===== src/rtl/player_mover.sv =====
// player_mover: moves a SIZE x SIZE player square around the visible area on
// frame boundaries, freezes it once the game is won or lost, and produces a
// combinational "inside the square" pixel flag aligned with the scan position.
// Optional feature macro: PLAYER_BLINK_EN (blink the square while in LOST).
module player_mover #(
    parameter logic [9:0] START_X         = 10'd20,
    parameter logic [9:0] START_Y         = 10'd20,
    parameter logic [9:0] SIZE            = 10'd10,
    parameter logic [9:0] STEP            = 10'd2,
    parameter logic [7:0] FRAMES_PER_STEP = 8'd4,
    parameter logic [9:0] H_ACTIVE        = 10'd640,
    parameter logic [9:0] V_ACTIVE        = 10'd480
) (
    input  logic       clk,
    input  logic       rst,
    input  logic       up,
    input  logic       down,
    input  logic       left,
    input  logic       right,
    input  logic       win,
    input  logic       game_over,
    input  logic [9:0] xCount,
    input  logic [9:0] yCount,
    output logic       player,
    output logic [9:0] player_x,
    output logic [9:0] player_y
);

    typedef enum logic [1:0] {
        PLAY = 2'd0,
        WON  = 2'd1,
        LOST = 2'd2
    } state_t;

    localparam logic [7:0] LAST_COUNT = FRAMES_PER_STEP - 8'd1;
    localparam logic [9:0] MAX_X      = H_ACTIVE - SIZE;
    localparam logic [9:0] MAX_Y      = V_ACTIVE - SIZE;

    // Button order: [3]=up, [2]=down, [1]=left, [0]=right
    logic [3:0] btn_raw;
    logic [3:0] btn_sync;

    assign btn_raw = {up, down, left, right};

    genvar gi;
    generate
        for (gi = 0; gi < 4; gi++) begin : g_sync
            logic meta_reg;
            logic sync_reg;
            // Two-flop synchronizer for one asynchronous button
            always_ff @(posedge clk) begin
                if (rst) begin
                    meta_reg <= 1'b0;
                    sync_reg <= 1'b0;
                end else begin
                    meta_reg <= btn_raw[gi];
                    sync_reg <= meta_reg;
                end
            end
            assign btn_sync[gi] = sync_reg;
        end
    endgenerate

    logic       frame_tick;
    logic       any_dir;
    state_t     state_reg, state_next;
    logic [7:0] count_reg, count_next;
    logic [9:0] x_reg, x_next;
    logic [9:0] y_reg, y_next;

    // First pixel of the first blanking line: the frame has just been drawn
    assign frame_tick = (xCount == 10'd0) && (yCount == V_ACTIVE);
    assign any_dir    = |btn_sync;

    // Saturating candidate positions for each direction (11-bit sums never wrap)
    logic [10:0] down_sum, right_sum;
    logic [9:0]  up_y, down_y, left_x, right_x;

    assign down_sum  = {1'b0, y_reg} + {1'b0, STEP};
    assign right_sum = {1'b0, x_reg} + {1'b0, STEP};
    assign up_y      = (y_reg < STEP) ? 10'd0 : (y_reg - STEP);
    assign left_x    = (x_reg < STEP) ? 10'd0 : (x_reg - STEP);
    assign down_y    = (down_sum  > {1'b0, MAX_Y}) ? MAX_Y : down_sum[9:0];
    assign right_x   = (right_sum > {1'b0, MAX_X}) ? MAX_X : right_sum[9:0];

    // Game state, step counter and position registers
    always_ff @(posedge clk) begin
        if (rst) begin
            state_reg <= PLAY;
            count_reg <= LAST_COUNT;
            x_reg     <= START_X;
            y_reg     <= START_Y;
        end else begin
            state_reg <= state_next;
            count_reg <= count_next;
            x_reg     <= x_next;
            y_reg     <= y_next;
        end
    end

    // End-of-game decision; win takes precedence when both flags are raised
    always_comb begin
        state_next = state_reg;
        case (state_reg)
            PLAY: begin
                if (win)
                    state_next = WON;
                else if (game_over)
                    state_next = LOST;
            end
            WON:     state_next = WON;
            LOST:    state_next = LOST;
            default: state_next = PLAY;
        endcase
    end

    // Per-frame movement: one axis per move, up > down > left > right
    always_comb begin
        count_next = count_reg;
        x_next     = x_reg;
        y_next     = y_reg;
        if (frame_tick && (state_reg == PLAY)) begin
            if (!any_dir) begin
                // Idle: arm the counter so a fresh press moves on the next tick
                count_next = LAST_COUNT;
            end else if (count_reg == LAST_COUNT) begin
                count_next = 8'd0;
                if (btn_sync[3])
                    y_next = up_y;
                else if (btn_sync[2])
                    y_next = down_y;
                else if (btn_sync[1])
                    x_next = left_x;
                else
                    x_next = right_x;
            end else begin
                count_next = count_reg + 8'd1;
            end
        end
    end

    // Square hit test against the current scan position
    logic [10:0] x_end, y_end;
    logic        in_square;

    assign x_end     = {1'b0, x_reg} + {1'b0, SIZE};
    assign y_end     = {1'b0, y_reg} + {1'b0, SIZE};
    assign in_square = (xCount >= x_reg) && ({1'b0, xCount} < x_end) &&
                       (yCount >= y_reg) && ({1'b0, yCount} < y_end);

`ifdef PLAYER_BLINK_EN
    logic [4:0] blink_reg;

    // Frame counter that only advances after the game is lost
    always_ff @(posedge clk) begin
        if (rst)
            blink_reg <= 5'd0;
        else if (frame_tick && (state_reg == LOST))
            blink_reg <= blink_reg + 5'd1;
    end

    assign player = in_square && !((state_reg == LOST) && blink_reg[4]);
`else
    assign player = in_square;
`endif

    assign player_x = x_reg;
    assign player_y = y_reg;

endmodule


===== config.mk =====
export PLATFORM = asap7
export DESIGN_NAME = player_mover
export DESIGN_NICKNAME = d
export VERILOG_FILES = /design/src/rtl/player_mover.sv
export SDC_FILE = /design/constraint.sdc
export NUM_CORES = 1
export LEC_CHECK = 0
export ABC_AREA = 1
export BUFFER_PORTS_ARGS = -buffer_cell BUFx4_ASAP7_75t_R
export CAP_MARGIN = 20
export CORE_ASPECT_RATIO = 0.7
export CORE_MARGIN = 3
export CORE_UTILIZATION = 35
export CORNER = BC
export CTS_CLUSTER_DIAMETER = 25
export CTS_CLUSTER_SIZE = 16
export DETAILED_ROUTE_END_ITERATION = 8
export PLACE_DENSITY = 0.62
export SLEW_MARGIN = 20
export SYNTH_ARGS = -nofsm -noshare
export SYNTH_HDL_FRONTEND = slang
export SYNTH_SLANG_ARGS = --single-unit

===== constraint.sdc =====
# times in ps, capacitances in fF
create_clock -name clk -period 410 [get_ports clk]
set_input_delay 61.5 -clock clk [delete_from_list [all_inputs] [get_ports clk]]
set_output_delay 61.5 -clock clk [all_outputs]
set_load 1 [all_outputs]

# == Yosys cells after proc, flatten, opt, wreduce, memory -nomap -nowiden ==
# Cells that the tools add are included.
# totals
ff_bits,38
input_bits,28
elab_cells,57
# op_classes
addsub,7
order_cmp,8
eq_ne,5
muxes,12
bitwise,2
n_reduce_logical,11
# ops
cell,n
$mux W10,7
$add A10 B2 Y11 const B,2
$add A10 B4 Y11 const B,2
$lt A10 B11 Y1,2
$ge A10 B10 Y1,2
$lt A10 B2 Y1 const B,2
$sub A10 B2 Y10 const B,2
$mux W8,2
$gt A11 B10 Y1 const B,1
$gt A11 B9 Y1 const B,1
$eq A10 B9 Y1 const B,1
$logic_not A10 Y1,1
$add A8 B1 Y8 const B,1
$eq A8 B2 Y1 const B,1
$pmux W2 S3,1
$logic_and A1 B1 Y1,5
$reduce_and A5 Y1,1
$mux W2,2
$reduce_and A4 Y1,1
$reduce_or A4 Y1,1
$ne A3 B3 Y1 const B,1
$eq A2 B1 Y1 const B,1
$eq A2 B2 Y1 const B,1
$logic_not A2 Y1,1
2 further kinds,3

# == Depth between registers and ports, before layout ==
# depth
word_depth,5
mapped_depth,12
depth_no_buf,11

# == Worst setup path after synthesis ==
# No wires, ideal clock.
# synth_timing
kind,register -> output
startpoint,"reg y_reg[2], in the netlist player_y[2]"
endpoint,out player
arrival_ps,192.7
t_required_ps,348.5
path_slack_ps,155.8
path_stages_with_launch,12
path_buffers,1
cell_sequence,DFFHQNx1 -> BUFx6f -> OAI21x1 -> NAND2x2 -> INVx4 -> NAND2x2 -> XOR2x1 -> OAI21x1 -> AND2x2 -> NOR2x1 -> NAND2x1 -> NOR2x2
# synth_via
elab_chain_len,3
word_cells_on_any_way,5
# synth_lines
item,line,rtl
"start, declared",69,"logic [9:0] y_reg, y_next;"
"start signal, assigned",97,y_reg <= y_next;
$add A10 B4 Y11 / $ge A10 B10 Y1 (equally long branches),"147, 149",
$lt A10 B11 Y1 / $logic_and A1 B1 Y1 (equally long branches),"149, 148",
$logic_and A1 B1 Y1 *,149,"(yCount >= y_reg) && ({1'b0, yCount} < y_end);"
"end, declared",24,"output logic player,"
# Every way passes the cells marked *; elsewhere a longest branch is shown, timed or not.

# == Final worst setup path ==
# Same ends and word-level chain as after synthesis.

==> run summary <==
Post-synth cell types - 42
First-pass GRT wire length - 1928 µm
Top FF cell, synth - DFFHQNx1
Adder-cell share of the synthesized area - 0.004614
Post-CTS Setup Inserts - 0
Clk buf depth - 2
Initial Util - 0.3653
First DRT Iteration DRCs - 32
Num ports - 49
XOR/XNOR Fraction of Synth Area - 0.08229
H-Tree Depth - 2
Most frequent cell after synthesis - NAND2x1
CP Launch Type - flip-flop
Worst slew pin tran - 134.6 ps
Final worst-path cycle share - 0.8583
Final wirelength - 1235 µm
Worst skew pair latency - 42 ps
Critical path class - reg -> out
Crit path arrival time - 290 ps
Syn Std Cell Area - 56.88 µm²
Antenna-violating nets left - 0
Total gr overflow - 0
Worst Setup End Kind - output port
Share of the synthesized area in the top cell type - 0.1846
Compound-gate portion of the synthesized area - 0.2522
Hold-fix buffers at CTS - 0
Full die area - 353.9 µm²
Unrepaired setup endpoints after global routing - false
Outcome - complete, no violations
Post-Place Cell Area - 61.28 µm²
DPL Wire Length - 1049 µm
Pin count of the biggest net entering global routing - 18
Synthesized area per cell - 0.1163 µm²
Synth async-reset ratio - 0
Number of port buffers - 46
Clock root buffer - BUFx4
Yosys warning count - 1
Setup violations, final - 0
Post-CTS sizing - 0
DRT M2 WL - 538 µm
Die Wd - 21.24 µm
Setup TNS - 0 ps
Die Y - 16.67 µm
CTS Buf Count - 5
Row cnt - 38
Area growth syn-to-layout - 9.304%
Slew margin rel. - 0.5794
Via count - 4,078
Fin. max-slew vios - 0
Hold Crit Class - reg -> reg
Area contributors post-synth - DFFHQNx1 18%, NAND2x1 9.2%, AOI21x1 8.2%
Post-synthesis simple-gate area fraction - 0.3727
M4 wire len - 106 µm
Critical path fanouts, max - 9
Dominant cell type by area after synthesis - DFFHQNx1
Fraction of layout cells with a size suffix above 1 - 0.3135
Ant diodes - 0
Vias/cell - 6.842
Worst Skew - 2.770 ps
Static leakage power - 0.04225 µW
Gr usage total - 0.04180
GPL Wtd Cong - 0.5334
Peak supply drop - 0.001791 V
Largest family of logic cells by synthesized area - simple AND/OR/NAND/NOR gates
Drt pass-1 iters - 2
Vias in the first global route - 3,765
CP Data Required Time - 349 ps
Final min period - 351.9 ps
NumNets Final - 547
DRC viols - 0
Hold Fails Final Rpt - 0
Worst-path clk slew - 17 ps
Clock sinks - 36
Register bit total from synthesis - 36
Max Fclk - 2842 MHz
Max_cap viols - 0
Final instance area - 62.17 µm²
Post-synthesis sequential area ratio - 0.1846
WL M3 - 533 µm
CTS tree - built
Post-synth top cells - 60 x NAND2x1, 52 x INVx1, 46 x NOR2x1, 40 x AOI21x1, 38 x OAI21x1
Power Density - 4601 mW/mm²
Mapped Cells - 489
Core area - 155.7 µm²
Wire length per cell - 2.072 µm
-- per-layer routing --
layer | global-route usage | vias to the layer above
M1 | - | 1641
M2 | 0.1012 | 2190
M3 | 0.07253 | 187
M4 | 0.01669 | 56
M5 | 0.01328 | 4
M6 | 0 | 0
M7 | 0 | -
-- power breakdown --
part           internal (µW)  switching (µW)
Sequential               133            2.11
Clock                   50.0            47.5
Combinational           23.0            30.0
Total                    206            79.7
-- stage by stage --
stage / hold WS (ps) / cells / worst slack [ps] / utilization / total power, µW
final: 32.09 / 596 / 58.10 / 0.3993 / 286.0
after global routing: 32.98 / 596 / 46.51 / 0.3993 / 294.6
after detailed placement: 33.35 / 588 / 106.4 / 0.3936 / 193.6
after floorplan: 32.84 / 490 / 155.8 / - / 179.4
after global placement: 33.03 / 588 / 108.8 / 0.3936 / 193.4
after CTS: 32.57 / 596 / 58.45 / 0.3993 / 288.3
-- cell usage in the layout (no fill, tap or decap), types with 2 or more instances in the layout --
| cell type | synthesis | layout |
|---|---|---|
| AND2x2 | 22 | 22 |
| AND3x1 | 12 | 12 |
| AND4x1 | 7 | 7 |
| AND5x1 | 2 | 2 |
| AO21x1 | 21 | 21 |
| AO22x1 | 4 | 4 |
| AOI21x1 | 40 | 40 |
| AOI22x1 | 6 | 6 |
| BUFx4 | 0 | 51 |
| DFFHQNx1 | 36 | 36 |
| INVx1 | 52 | 52 |
| INVx2 | 9 | 9 |
| INVx3 | 2 | 3 |
| INVx4 | 4 | 4 |
| MAJx2 | 2 | 2 |
| NAND2x1 | 60 | 60 |
| NAND2x2 | 9 | 9 |
| NAND3x1 | 12 | 12 |
| NAND3x2 | 2 | 2 |
| NOR2x1 | 46 | 46 |
| NOR2x2 | 12 | 12 |
| NOR3x1 | 5 | 5 |
| OA211x2 | 2 | 2 |
| OA21x2 | 9 | 9 |
| OA22x2 | 2 | 2 |
| OAI21x1 | 38 | 38 |
| OAI22x1 | 2 | 2 |
| OR2x2 | 3 | 3 |
| OR3x1 | 4 | 4 |
| OR4x1 | 5 | 5 |
| TIELOx1 | 1 | 2 |
| XNOR2x2 | 2 | 2 |
| XOR2x1 | 2 | 2 |
| XOR2x2 | 25 | 25 |
-- final timing paths --
check	cells past startpoint	end	from	slack, ps
max	11	player	player_y[2]	58
min	1	g_sync[1].sync_reg	g_sync[1].meta_reg	32
max reg2reg	10	player_x[6]	player_x[2]	172
min reg2reg	1	g_sync[1].sync_reg	g_sync[1].meta_reg	32
-- worst max-delay path: stages (launching register included) --
cell and delay (ps):
DFFHQNx1 66, OAI21x1 37, NAND2x2 21, INVx4 9, NAND2x2 12, XOR2x1 20, OAI21x1 14, AND2x2 17
NOR2x1 9, NAND2x1 12, NOR2x2 9, BUFx4 19
-- logic make-up after synthesis --
kind of cell / after synthesis
simple gates: 204
other cells: 1
fa+ha+maj: 2
flops: 36
buf+inv: 91
compound gates: 126
xor+xnor: 29
-- cell type report --
class / instances / area (µm²)
fill: 771 / 93.52
multi-input combinational: 361 / 40.49
sequential: 36 / 10.50
timing repair buffer: 46 / 4.695
inverter: 67 / 3.295
tap: 76 / 2.216
clock buffer: 7 / 0.8165
tie: 2 / 0.08748
clock inverter: 1 / 0.07290
Power figures use the tool's default switching activity.
